### config.mk
export PLATFORM = asap7
export DESIGN_NAME = pipeline_hazard_ctrl
export DESIGN_NICKNAME = d
export VERILOG_FILES = /design/src/rtl/pipeline_pkg.sv /design/src/rtl/fwd_select.sv /design/src/rtl/pipeline_hazard_ctrl.sv
export SDC_FILE = /design/constraint.sdc
export NUM_CORES = 1
export LEC_CHECK = 0
export ABC_AREA = 1
export BUFFER_PORTS_ARGS = -buffer_cell BUFx2_ASAP7_75t_R
export CAP_MARGIN = 20
export CORE_UTILIZATION = 30
export CORNER = WC
export DETAILED_ROUTE_END_ITERATION = 12
export PLACE_DENSITY = 0.54
export SLEW_MARGIN = 20
export SYNTH_ARGS = -nofsm -noshare
export SYNTH_HDL_FRONTEND = slang
export SYNTH_SLANG_ARGS = --single-unit
### constraint.sdc
# times in ps, capacitances in fF
create_clock -name clk -period 610 [get_ports clk]
set_input_delay 122 -clock clk [delete_from_list [all_inputs] [get_ports clk]]
set_output_delay 122 -clock clk [all_outputs]
set_load 1 [all_outputs]
### src/rtl/pipeline_pkg.sv
// Shared types and constants for the pipeline hazard controller:
// FSM state encoding, forwarding select codes and the PC register index.
package pipeline_pkg;

  typedef enum logic [1:0] {
    HOLD = 2'd0,
    RUN  = 2'd1,
    WAIT = 2'd2
  } state_t;

  typedef enum logic [1:0] {
    FWD_RF  = 2'b00,
    FWD_EX  = 2'b01,
    FWD_MEM = 2'b10,
    FWD_WB  = 2'b11
  } fwd_t;

  localparam logic [3:0] PC_REG = 4'hF;

  // True when an ID source is really read, is not the PC, and names rd.
  function automatic logic srcHit(input logic [3:0] src, input logic used,
                                  input logic [3:0] rd);
    return used && (src != PC_REG) && (src == rd);
  endfunction

endpackage

### src/rtl/fwd_select.sv
// Per-operand forwarding selector: the youngest stage writing the source
// register wins; a load sitting in EX has no data yet and never forwards.
module fwd_select
  import pipeline_pkg::*;
(
  input  logic [3:0] i_src,
  input  logic       i_used,
  input  logic [3:0] i_exRd,
  input  logic       i_exRfE,
  input  logic       i_exLoad,
  input  logic [3:0] i_memRd,
  input  logic       i_memRfE,
  input  logic [3:0] i_wbRd,
  input  logic       i_wbRfE,
  output logic [1:0] o_sel
);

  always_comb begin
    o_sel = FWD_RF;
    if (i_used && (i_src != PC_REG)) begin
      if (i_exRfE && !i_exLoad && (i_exRd == i_src)) begin
        o_sel = FWD_EX;
      end else if (i_memRfE && (i_memRd == i_src)) begin
        o_sel = FWD_MEM;
      end else if (i_wbRfE && (i_wbRd == i_src)) begin
        o_sel = FWD_WB;
      end
    end
  end

endmodule

### src/rtl/pipeline_hazard_ctrl.sv
// Hazard/sequencing controller for the 5-stage pipeline: post-reset hold,
// load-use stalls, branch flushes, data-memory waits and forwarding selects.
module pipeline_hazard_ctrl
  import pipeline_pkg::*;
#(
  parameter int RESET_HOLD = 4,
  parameter int CNT_W      = 16
) (
  input  logic             clk,
  input  logic             reset,
  input  logic [3:0]       id_rn,
  input  logic [3:0]       id_rm,
  input  logic [3:0]       id_rd,
  input  logic             id_use_rn,
  input  logic             id_use_rm,
  input  logic             id_use_rd,
  input  logic [3:0]       ex_rd,
  input  logic [3:0]       mem_rd,
  input  logic [3:0]       wb_rd,
  input  logic             ex_rf_e,
  input  logic             mem_rf_e,
  input  logic             wb_rf_e,
  input  logic             ex_load,
  input  logic             branch_taken,
  input  logic             dmem_busy,
  output logic             pc_en,
  output logic             ifid_en,
  output logic             idex_en,
  output logic             exmem_en,
  output logic             memwb_en,
  output logic             nop_sel,
  output logic             ifid_flush,
  output logic [1:0]       fwd_a,
  output logic [1:0]       fwd_b,
  output logic [1:0]       fwd_c,
  output logic             busy,
  output logic [CNT_W-1:0] stall_cnt,
  output logic [CNT_W-1:0] flush_cnt,
  output logic [CNT_W-1:0] wait_cnt
);

  localparam int HOLD_W = (RESET_HOLD > 1) ? $clog2(RESET_HOLD) : 1;
  localparam logic [HOLD_W-1:0] HOLD_INIT = HOLD_W'(RESET_HOLD - 1);
  localparam logic [CNT_W-1:0]  CNT_MAX   = {CNT_W{1'b1}};

  state_t            r_state;
  state_t            w_nextState;
  logic [HOLD_W-1:0] r_holdCnt;
  logic [CNT_W-1:0]  r_stallCnt;
  logic [CNT_W-1:0]  r_flushCnt;
  logic [CNT_W-1:0]  r_waitCnt;
  logic [4:0]        w_en;
  logic              w_nop;
  logic              w_flush;
  logic              w_loadUse;
  logic              w_stallInc;
  logic              w_flushInc;
  logic              w_waitInc;

  assign w_loadUse = ex_load && ex_rf_e &&
                     (srcHit(id_rn, id_use_rn, ex_rd) ||
                      srcHit(id_rm, id_use_rm, ex_rd) ||
                      srcHit(id_rd, id_use_rd, ex_rd));

  // WAIT with memory released behaves exactly like RUN in the same cycle.
  always_comb begin
    w_nextState = r_state;
    w_en        = 5'b00000;
    w_nop       = 1'b0;
    w_flush     = 1'b0;
    w_stallInc  = 1'b0;
    w_flushInc  = 1'b0;
    w_waitInc   = 1'b0;
    case (r_state)
      HOLD: begin
        w_nop   = 1'b1;
        w_flush = 1'b1;
        if (r_holdCnt == '0) begin
          w_nextState = RUN;
        end
      end
      RUN, WAIT: begin
        if (dmem_busy) begin
          w_nextState = WAIT;
          w_waitInc   = 1'b1;
        end else begin
          w_nextState = RUN;
          if (w_loadUse) begin
            w_en       = 5'b00111;
            w_nop      = 1'b1;
            w_stallInc = 1'b1;
          end else if (branch_taken) begin
            w_en       = 5'b11111;
            w_flush    = 1'b1;
            w_flushInc = 1'b1;
          end else begin
            w_en = 5'b11111;
          end
        end
      end
      default: begin
        w_nextState = HOLD;
        w_nop       = 1'b1;
        w_flush     = 1'b1;
      end
    endcase
    if (reset) begin
      w_en       = 5'b00000;
      w_nop      = 1'b1;
      w_flush    = 1'b1;
      w_stallInc = 1'b0;
      w_flushInc = 1'b0;
      w_waitInc  = 1'b0;
    end
  end

  always_ff @(posedge clk) begin
    if (reset) begin
      r_state    <= HOLD;
      r_holdCnt  <= HOLD_INIT;
      r_stallCnt <= '0;
      r_flushCnt <= '0;
      r_waitCnt  <= '0;
    end else begin
      r_state <= w_nextState;
      if ((r_state == HOLD) && (r_holdCnt != '0)) begin
        r_holdCnt <= r_holdCnt - 1'b1;
      end
      if (w_stallInc && (r_stallCnt != CNT_MAX)) begin
        r_stallCnt <= r_stallCnt + 1'b1;
      end
      if (w_flushInc && (r_flushCnt != CNT_MAX)) begin
        r_flushCnt <= r_flushCnt + 1'b1;
      end
      if (w_waitInc && (r_waitCnt != CNT_MAX)) begin
        r_waitCnt <= r_waitCnt + 1'b1;
      end
    end
  end

  assign {pc_en, ifid_en, idex_en, exmem_en, memwb_en} = w_en;
  assign nop_sel    = w_nop;
  assign ifid_flush = w_flush;
  assign busy       = reset || (r_state == HOLD);
  assign stall_cnt  = r_stallCnt;
  assign flush_cnt  = r_flushCnt;
  assign wait_cnt   = r_waitCnt;

  fwd_select u_fwdRn (
    .i_src(id_rn), .i_used(id_use_rn),
    .i_exRd(ex_rd), .i_exRfE(ex_rf_e), .i_exLoad(ex_load),
    .i_memRd(mem_rd), .i_memRfE(mem_rf_e),
    .i_wbRd(wb_rd), .i_wbRfE(wb_rf_e),
    .o_sel(fwd_a)
  );

  fwd_select u_fwdRm (
    .i_src(id_rm), .i_used(id_use_rm),
    .i_exRd(ex_rd), .i_exRfE(ex_rf_e), .i_exLoad(ex_load),
    .i_memRd(mem_rd), .i_memRfE(mem_rf_e),
    .i_wbRd(wb_rd), .i_wbRfE(wb_rf_e),
    .o_sel(fwd_b)
  );

  fwd_select u_fwdRd (
    .i_src(id_rd), .i_used(id_use_rd),
    .i_exRd(ex_rd), .i_exRfE(ex_rf_e), .i_exLoad(ex_load),
    .i_memRd(mem_rd), .i_memRfE(mem_rf_e),
    .i_wbRd(wb_rd), .i_wbRfE(wb_rf_e),
    .o_sel(fwd_c)
  );

endmodule

**After elaboration in Yosys (flattened, before gate mapping)**

Index checks and enable logic that the tools add are counted.

- Reductions and logical operators: 30
- $add $sub $neg: 4
- Eq/ne operators: 21
- Multiplexer cells: 35

Operators with widths:

| operator | number |
|---|---|
| $add 16x1->16 const B | 3 |
| $eq 4x4->1 | 12 |
| $ne 16x16->1 const B | 3 |
| $mux 2 | 14 |
| $logic_and 1x1->1 | 22 |
| $mux 5 | 4 |
| $mux 1 | 16 |
| $ne 4x4->1 const B | 3 |
| $logic_not 2->1 | 2 |
| $pmux 2 s2 | 1 |
| $logic_or 1x1->1 | 3 |
| $eq 2x1->1 const B | 1 |
| $eq 2x2->1 const B | 1 |
| $ne 2x2->1 const B | 1 |
| $reduce_bool 2->1 | 1 |
| $reduce_or 2->1 | 1 |
| $sub 2x1->2 const B | 1 |
| $logic_not 1->1 | 1 |

- Output and inout port bits: 62
- Logic and storage cells: 95
- Bits in registers: 52
- Input port bits: 35

**Depth between registers and ports, before layout**

Gate-level depths: netlist of the first run.

- Depth after elaboration: 11
- Gate-level depth with buffers: 11
- Depth with buffers taken out: 10

**Cells and area by module**

A second synthesis of the first run with hierarchy kept.

- Cells, all modules: 537
- Area, all modules: 67.228 um^2

By module, submodules not included:

| module | area each (um^2) | sequential area each (um^2) | cells each | instances |
|---|---|---|---|---|
| pipeline_hazard_ctrl | 54.194 | 15.163 | 429 | 1 |
| fwd_select | 4.345 | 0.000 | 36 | 3 |

**Worst setup path after synthesis of the first run**

Ideal clock, no wire load.

- Path kind: reg2out
- From: reg r_state[0]
- To: out pc_en
- Arrival: 389.3 ps
- Path buffers: 4
- Cell stages (with the launch flop): 10
- Path slack: 98.7 ps
- Data required time: 488.0 ps
- Cells stage by stage: DFFHQNx1 AND2x2 NOR2x1 AND3x1 BUFx3 INVx1 AOI21x1 BUFx6f BUFx12f BUFx2

- Cells in the longest elaborated chain, start to end: 4
- Elaborated cells between the ends (all ways): 5
- Those cells by class: eq/ne: 2; mux: 2; reduce/logical: 1

RTL lines:

| item | line | source |
|---|---|---|
| start: declaration | pipeline_hazard_ctrl.sv:46 | `state_t r_state;` |
| start signal: assignment | pipeline_hazard_ctrl.sv:125 | `r_state <= w_nextState;` |
| $eq 2x1->1 / $eq 2x2->1 (equally long branches) | pipeline_hazard_ctrl.sv:74 | `case (r_state)` |
| $reduce_or 2->1 (*) | pipeline_hazard_ctrl.sv:74 |  |
| $mux 5 (*) | pipeline_hazard_ctrl.sv:74 |  |
| $mux 5 (*) | pipeline_hazard_ctrl.sv:107 | `if (reset) begin` |
| end: declaration | pipeline_hazard_ctrl.sv:26 | `output logic pc_en,` |

Every way passes the cells marked *; elsewhere a longest branch is shown, timed or not.

**Worst setup path after layout of the first run**

Ends and elaborated chain as after synthesis.

==> results of run 1 <==
[per-layer routing]
metal | up-vias | track usage | wire, um
M4 | 42 | 0.0284 | 119
M6 | 0 | 0 | 0
M5 | 0 | 0.0153 | 32
M2 | 2240 | 0.126 | 515
M1 | 1768 | - | -
M7 | - | 0 | 0
M3 | 196 | 0.111 | 604
[cells in the mapped netlist (all sizes together)]
cell type,count
NAND2,40
AND5,3
AOI21,59
OR2,1
AOI211,1
NOR2,48
OAI21,35
OA21,2
AND3,15
AND2,22
OR5,1
AO21,9
XNOR2,16
OA211,2
NOR3,1
AND4,1
XOR2,48
BUF,24
INV,75
OR3,10
DFFHQN,52
NAND3,37
[stage by stage]
step | hold slack (ps) | utilization | cells | worst slack, ps
6_report | 67.9 | 0.349 | 696 | 36.9
5_1_grt | 61.4 | 0.349 | 696 | 2.98
4_1_cts | 63.4 | 0.349 | 696 | 12.0
3_5_place_dp | 79.3 | 0.345 | 689 | 55.3
3_3_place_gp | 79.0 | 0.345 | 689 | 57.4
2_1_floorplan | 76.3 | - | 502 | 98.7
[final timing paths]
path / end / cells after the start
worst min register to register: wait_cnt[15] / 1
worst min-delay path: r_state[1] / 2
worst max-delay path: pc_en / 6
worst max register to register: flush_cnt[13] / 9
[layout make-up]
| type | count | area, um2 |
|---|---|---|
| tap | 106 | 3.09 |
| fill | 977 | 135 |
| timing repair buffer | 105 | 7.80 |
| sequential | 52 | 15.2 |
| multi-input combinational | 351 | 42.1 |
| inverter | 75 | 3.56 |
| clock buffer | 7 | 0.787 |
[worst max-delay path, stage by stage (launching register included)]
cell and delay [ps]:
DFFHQNx1 86, AND2x2 49, NOR2x1 31, AND3x1 76, INVx2 40, AOI21x1 39
BUFx2 42
[kinds of logic after synthesis]
group	Yosys count	share of synthesized area
buffers and inverters	99	0.100
AO/OA/AOI/OAI	108	0.194
flip-flops	52	0.238
XOR/XNOR	64	0.161
AND/OR/NAND/NOR	179	0.306
[registers in the layout, indices dropped and copies added, names as in the netlist]
signal     count
stall_cnt     16
flush_cnt     16
wait_cnt      16
r_holdCnt      2
r_state        2
[power by group through the flow]
stage	clock, mW	sequential [mW]	combinational (mW)
4_1_cts	0.0456	0.0817	0.0351
2_1_floorplan	0	0.0851	0.0275
5_1_grt	0.0479	0.0818	0.0366
3_5_place_dp	0	0.0852	0.0351
6_report	0.0436	0.0817	0.0347
3_3_place_gp	0	0.0852	0.0349
[what timing repair did]
item                                    in CTS  in global routing
setup buffers                                0                  0
endpoints found under the setup margin       0                  2
hold buffers                                 0                  0
gates resized for setup                      0                  1
==> run summary, run 1 <==
status: complete, no violations
hpwl dp: 1030 um
clk slew on worst S/H paths: 44 ps
Yosys cell types: 33
Routed WL per cell: 1.83 um
area share of the largest cell type after synthesis: 0.238
final net count: 625
Antenna Nets Post-Route: 0
Max clock buf depth: 2
RD Place Congestion: 0.551
unrepaired setup endpoints after global routing: no
Worst Setup Start Kind: register
pins over their slew limit: 0
largest net degree at the start of global routing: 48
synth top area cells: DFFHQNx1 (24%), XOR2x2 (12%), AOI21x1 (11%), NAND3x1 (9.1%), OAI21x1 (6.4%)
initial core utilization: 0.306
CTS root buffer: BUFx4
syn_area_per_cell: 0.127 um2
I/O Pins: 97
grt total ovfl: 0
Critical Path Source: r_state[0]
Reg power frac: 0.510
Fmax: 1740 MHz
Syn Nets: 537
most common cell after layout, fill and taps aside: BUFx2
DRT iter0 DRCs: 73
Final min period: 573 ps
n_diodes: 0
Worst Path Arrival: 451 ps
htree depth: 2
final setup vio count: 0
max_slew headroom: 0.391
CTS tree: done
WS Path Type: register to output port
Crit. End Element: output port
port buffer count: 96
sequential fraction of the synthesis area: 0.238
Syn. warnings: 1
# Max-Cap Violations: 0
PnR Total Power: 160 uW
Hold Startpoint: dmem_busy
commonest cells after routing, fill and taps aside: BUFx2 (102), INVx1 (59), AOI21x1 (59), DFFHQNx1 (52), XOR2x2 (48)
Gate Count Post-Synth: 502
drc violations: 0
Worst Path Required: 488 ps
leakage: 903 nW
TNS Setup: 0 ps
switching power: 44.2 uW
worst r2r src: flush_cnt[0]
worst min path class: input pin to register
post-route cell area: 72.5 um2
worst-margin pin slew: 195 ps
first-pass GRT wire length: 2060 um
drt total wl: 1270 um
combinational power share: 0.217
vias per inst: 6.10
area delta synth->final: 13.9%
Synth Register Bits: 52
Reg2Reg Setup Slack: 74 ps
Power Dens Cells: 2210 mW/mm2
period utilization: 0.940
Max VDD drop: 0.000584 V
total track usage: 0.0575
CTS Buf Count: 5
via count: 4246
share of cells above drive strength 1: 0.395
die height: 16.6 um
CORE AREA: 208 um2
Synth area leader: DFFHQNx1
TritonRoute pass-1 iters: 4
placed cell area: 71.7 um2
switch share: 0.276
clk_skew: 5.85 ps
vias in the first global route: 4194
Mapped Area: 63.7 um2
CP Max Fanout: 6
DIE WIDTH: 16.6 um
Hold Vio Cnt, Final: 0
Clk network pwr share: 0.273
Skew-Pair Late Insertion Delay: 87 ps
# clock sinks: 52
Die ar.: 274 um2
Pint: 115 uW
cell row count: 53
Power figures use the tool's default switching activity.
==> run 2: changes to the inputs <==
- CELL_PAD_IN_SITES_DETAIL_PLACEMENT: not set -> 0
- CELL_PAD_IN_SITES_GLOBAL_PLACEMENT: not set -> 2
- CORE_UTILIZATION: 30 -> 36
- PLACE_DENSITY: 0.54 -> 0.86
==> run 2 against run 1 <==
Global-route usage rose by 0.90 points. Sequential cell count did not move. Clock skew rose by 1.2 ps. Register-to-register slack improved by 7 ps. Setup slack improved by 4.6 ps.
==> run summary, run 2 (synthesis gave the netlist of run 1 again) <==
Max VDD drop: 0.00119 V
max_slew headroom: 0.425
pins over their slew limit: 0
vias per inst: 6.19
via count: 4273
Reg power frac: 0.479
Reg2Reg Setup Slack: 82 ps
hpwl dp: 997 um
die height: 15.3 um
vias in the first global route: 4236
Final min period: 569 ps
CP Cell Sequence: AND2x2 -> NOR2x1 -> AND3x1 -> INVx1 -> AOI21x1 -> BUFx2
Die ar.: 234 um2
Worst Reg-to-Reg Cells: 10
total track usage: 0.0666
post_cts resized: 0
Worst Path Required: 488 ps
area of the multi-input gates: 42.1 um2
worst-margin pin slew: 184 ps
# Max-Cap Violations: 0
TNS Setup: 0 ps
drc violations: 0
area delta synth->final: 14.4%
# clock sinks: 52
Levels on crit path: 6
switch share: 0.263
Final Hold Slack: 70.1 ps
first-pass GRT wire length: 2010 um
Layout fillers: 888
Slowest Stage Delay on Critical Path: 85 ps
switching power: 44.9 uW
worst r2r src: wait_cnt[0]
Worst Setup EP: pc_en
FF+latch area: 15.2 um2
status: complete, no violations
port buffer count: 96
most common cell after layout, fill and taps aside: BUFx2
CTS tree: done
leakage: 921 nW
Antenna Nets Post-Route: 0
Setup Buffers After CTS: 0
worst min path class: input pin to register
Pint: 125 uW
cell row count: 48
RD Place Congestion: 0.540
DRT iter0 DRCs: 50
cell family with most CP delay: simple AND/OR/NAND/NOR gates
n_diodes: 0
Worst Setup Start Kind: register
CTS root buffer: BUFx4
hold_buf cts: 0
Skew-Pair Late Insertion Delay: 87 ps
TritonRoute pass-1 iters: 4
DIE WIDTH: 15.3 um
Power Dens Cells: 2340 mW/mm2
clk slew on worst S/H paths: 42 ps
CP Buf/Inv Count: 2
commonest cells after routing, fill and taps aside: BUFx2 (102), INVx1 (60), AOI21x1 (59), DFFHQNx1 (52), XOR2x2 (48)
drt total wl: 1240 um
Max clock buf depth: 2
Critical Path Source: r_state[0]
Core Util, Final: 0.425
I/O Pins: 97
Hold Vio Cnt, Final: 0
final net count: 628
initial core utilization: 0.371
critical path's slowest cell: DFFHQNx1
CP Max Fanout: 5
final setup vio count: 0
CTS Buf Count: 5
htree depth: 2
clk_skew: 7.04 ps
Fmax: 1760 MHz
combinational power share: 0.204
Worst Path Arrival: 447 ps
WS Path Type: register to output port
Crit. End Element: output port
CORE AREA: 171 um2
period utilization: 0.932
Clk network pwr share: 0.317
largest net degree at the start of global routing: 48
Routed WL per cell: 1.79 um
r2r endpoint: wait_cnt[14]
grt total ovfl: 0
share of cells above drive strength 1: 0.397
unrepaired setup endpoints after global routing: no
==> run 2: cell count changes in the layout (fill, tap and decap cells not counted) <==
cell,delta
INVx1,+1
BUFx3,+1
BUFx6f,-1
BUFx4f,+1
BUFx10,-1
BUFx24,+1
INVx2,-1
BUFx5,+3
==> run 2: worst min-delay path by stage <==
stage	depth (start not counted)	to	slack, ps	start
after floorplan	1	wait_cnt[15]	76	wait_cnt[15]
after global placement	1	wait_cnt[15]	79	wait_cnt[15]
after detailed placement	1	stall_cnt[15]	79	stall_cnt[15]
after CTS	2	r_state[1]	69	dmem_busy
after global routing	2	r_state[1]	67	dmem_busy
final	2	r_state[1]	70	dmem_busy
==> run 2: cell type report <==
| class | count | area share |
|---|---|---|
| flip-flops and latches | 52 | 0.208 |
| well taps | 96 | 0.0384 |
| inverters | 75 | 0.0486 |
| clock buffers | 8 | 0.0156 |
| repair buffers | 108 | 0.111 |
| multi-input cells | 351 | 0.578 |
==> run 2: power groups by stage <==
stage	clock (mW)	sequential, mW	combinational, mW
3_3_place_gp	0	0.0852	0.0351
5_1_grt	0.0575	0.0818	0.0368
2_1_floorplan	0	0.0851	0.0275
4_1_cts	0.0554	0.0817	0.0353
3_5_place_dp	0	0.0852	0.0352
6_report	0.0542	0.0817	0.0348
==> run 2: per-layer routing <==
layer	up-vias	part of all wire	routed length (um)	track usage
M7	-	0	0	0
M6	0	0	0	0
M5	0	0.027	34	0.0171
M4	39	0.097	120	0.0286
M3	178	0.47	586	0.132
M2	2281	0.40	497	0.146
M1	1775	-	-	-
==> run 2: worst reg2reg max path: cells and delay by family, from the launching register on <==
kind                   cells  stage delay [ps]
AO/OA/AOI/OAI              3              114
AND/OR/NAND/NOR            6              207
flip-flops                 1              112
buffers and inverters      1               75
==> run 2: metrics by stage <==
stage	cells	setup slack (ps)	instance area, um2	total power [mW]
floorplan	502	98.7	63.7	0.113
global placement	682	77.1	71.7	0.120
detailed placement	682	76.7	71.7	0.120
CTS	690	32.9	72.9	0.172
global route	690	11.2	72.9	0.176
finish	690	41.4	72.9	0.171
==> run 3: changes to the inputs <==
- CORE_UTILIZATION: 36 -> 33
- PLACE_DENSITY: 0.86 -> 0.83
- clock period: 610 -> 490 ps (I/O delays scaled with it)
==> run 3 against run 2 <==
Cell count increased by 3.6%. Via count increased by 2.5%. Clock-buffer cell count decreased by 1. Utilization decreased by 3.3 points. Global-route usage decreased by 0.27 points. Highest routed layer unchanged. Largest cell class unchanged. Register-to-register slack got worse by 57 ps. Sequential cell count unchanged. Critical endpoint unchanged. Die area increased by 7.9%. Sequential power increased by 25%. Clock power decreased by 1%. First-iteration DRC count increased by 26%. Power increased by 18%.
==> run summary, run 3 (synthesis gave the netlist of run 1 again) <==
Pint: 143 uW
FF+latch area: 15.2 um2
area of the multi-input gates: 42.3 um2
Layout fillers: 933
switch share: 0.283
CP Cell Sequence: AND2x4 -> NOR2x2 -> AND3x1 -> INVx1 -> AOI21x1 -> BUFx3
TritonRoute pass-1 iters: 4
Max clock buf depth: 2
drc violations: 0
commonest cells after routing, fill and taps aside: BUFx2 (114), INVx1 (59), AOI21x1 (59), DFFHQNx1 (52), XOR2x2 (48)
post-route cell area: 74.6 um2
worst-margin pin slew: 190 ps
Skew-Pair Late Insertion Delay: 87 ps
most common cell after layout, fill and taps aside: BUFx2
first-pass GRT wire length: 2060 um
hpwl dp: 1030 um
htree depth: 2
CP Buf/Inv Count: 2
CTS Buf Count: 5
final setup margin: 10.5 ps
worst min path class: input pin to register
Hold Vio Cnt, Final: 0
I/O Pins: 97
total track usage: 0.0639
Clk network pwr share: 0.266
vias in the first global route: 4336
initial core utilization: 0.334
CTS tree: done
Max VDD drop: 0.00130 V
largest net degree at the start of global routing: 48
final non-filler cell total: 715
Core Util, Final: 0.392
drt total wl: 1280 um
critical path's slowest cell: DFFHQNx1
clk_skew: 5.52 ps
via count: 4380
CORE AREA: 190 um2
Worst Path Required: 392 ps
die height: 15.9 um
# clock sinks: 52
RD Place Congestion: 0.541
final net count: 647
final setup vio count: 0
port buffer count: 96
DIE WIDTH: 15.9 um
Die ar.: 252 um2
Setup WS pre-CTS: 8.13 ps
# Max-Cap Violations: 0
Fmax: 2090 MHz
area delta synth->final: 17.1%
Final Hold Slack: 43.2 ps
switching power: 57.0 uW
Routed WL per cell: 1.78 um
unrepaired setup endpoints after global routing: yes
CTS root buffer: BUFx4
Worst Setup Start Kind: register
share of cells above drive strength 1: 0.419
hold_buf cts: 0
cell row count: 51
combinational power share: 0.229
placed cell area: 73.1 um2
vias per inst: 6.13
DRT iter0 DRCs: 63
cell family with most CP delay: simple AND/OR/NAND/NOR gates
grt total ovfl: 0
max_slew headroom: 0.405
Cells after DPL: 701
WS Path Type: register to output port
period utilization: 0.979
Antenna Nets Post-Route: 0
CP Max Fanout: 4
n_diodes: 0
leakage: 966 nW
status: complete, no violations
Worst Path Arrival: 382 ps
Reg power frac: 0.505
pins over their slew limit: 0
clk slew on worst S/H paths: 44 ps
Crit. End Element: output port
Slowest Stage Delay on Critical Path: 92 ps
Power Dens Cells: 2700 mW/mm2
Final min period: 479 ps
-- run 3: changes by cell type in the layout (fill, tap and decap cells not counted), sizes merged --
cell / previous run / this run
BUF: 116 / 134
INV: 75 / 76
-- run 3: through the flow --
step / power [mW] / TNS [ps]
2_1_floorplan: 0.140 / 0
3_3_place_gp: 0.150 / 0
3_5_place_dp: 0.150 / 0
4_1_cts: 0.203 / 0
5_1_grt: 0.209 / -28.1
6_report: 0.201 / 0
-- run 3: per-layer routing --
| metal | wire (um) | GRT usage | up-vias |
|---|---|---|---|
| M7 | 0 | 0 | - |
| M6 | 0 | 0 | 0 |
| M5 | 44 | 0.0183 | 0 |
| M4 | 95 | 0.0241 | 44 |
| M3 | 640 | 0.133 | 169 |
| M2 | 495 | 0.135 | 2354 |
| M1 | - | - | 1813 |
-- run 3: area by class of cell --
type,count,area share
Sequential cell,52,0.203
Tap cell,102,0.0399
Clock buffer,7,0.00997
Inverter,75,0.0479
Timing Repair Buffer,127,0.131
Clock inverter,1,0.000978
Multi-Input combinational cell,351,0.567
-- run 3: timing repair --
item	CTS	global route
pin swaps	2	2
setup buffers	3	3
endpoints found under the setup margin	5	28
gates resized for setup	4	2
-- run 3: path summary, 6_finish.rpt --
kind         slack (ps)    startpoint  cells past startpoint      endpoint
max                  11    r_state[0]                      6         pc_en
min                  43     dmem_busy                      2    r_state[1]
max reg2reg          25  stall_cnt[1]                      9  stall_cnt[6]
min reg2reg          79  wait_cnt[15]                      1  wait_cnt[15]
-- run 3: power groups by stage --
| stage | sequential, mW | combinational (mW) | clock, mW |
|---|---|---|---|
| 2_1_floorplan | 0.106 | 0.0341 | 0 |
| 3_5_place_dp | 0.106 | 0.0445 | 0 |
| 5_1_grt | 0.102 | 0.0484 | 0.0586 |
| 4_1_cts | 0.102 | 0.0458 | 0.0558 |
| 6_report | 0.102 | 0.0461 | 0.0535 |
| 3_3_place_gp | 0.106 | 0.0443 | 0 |
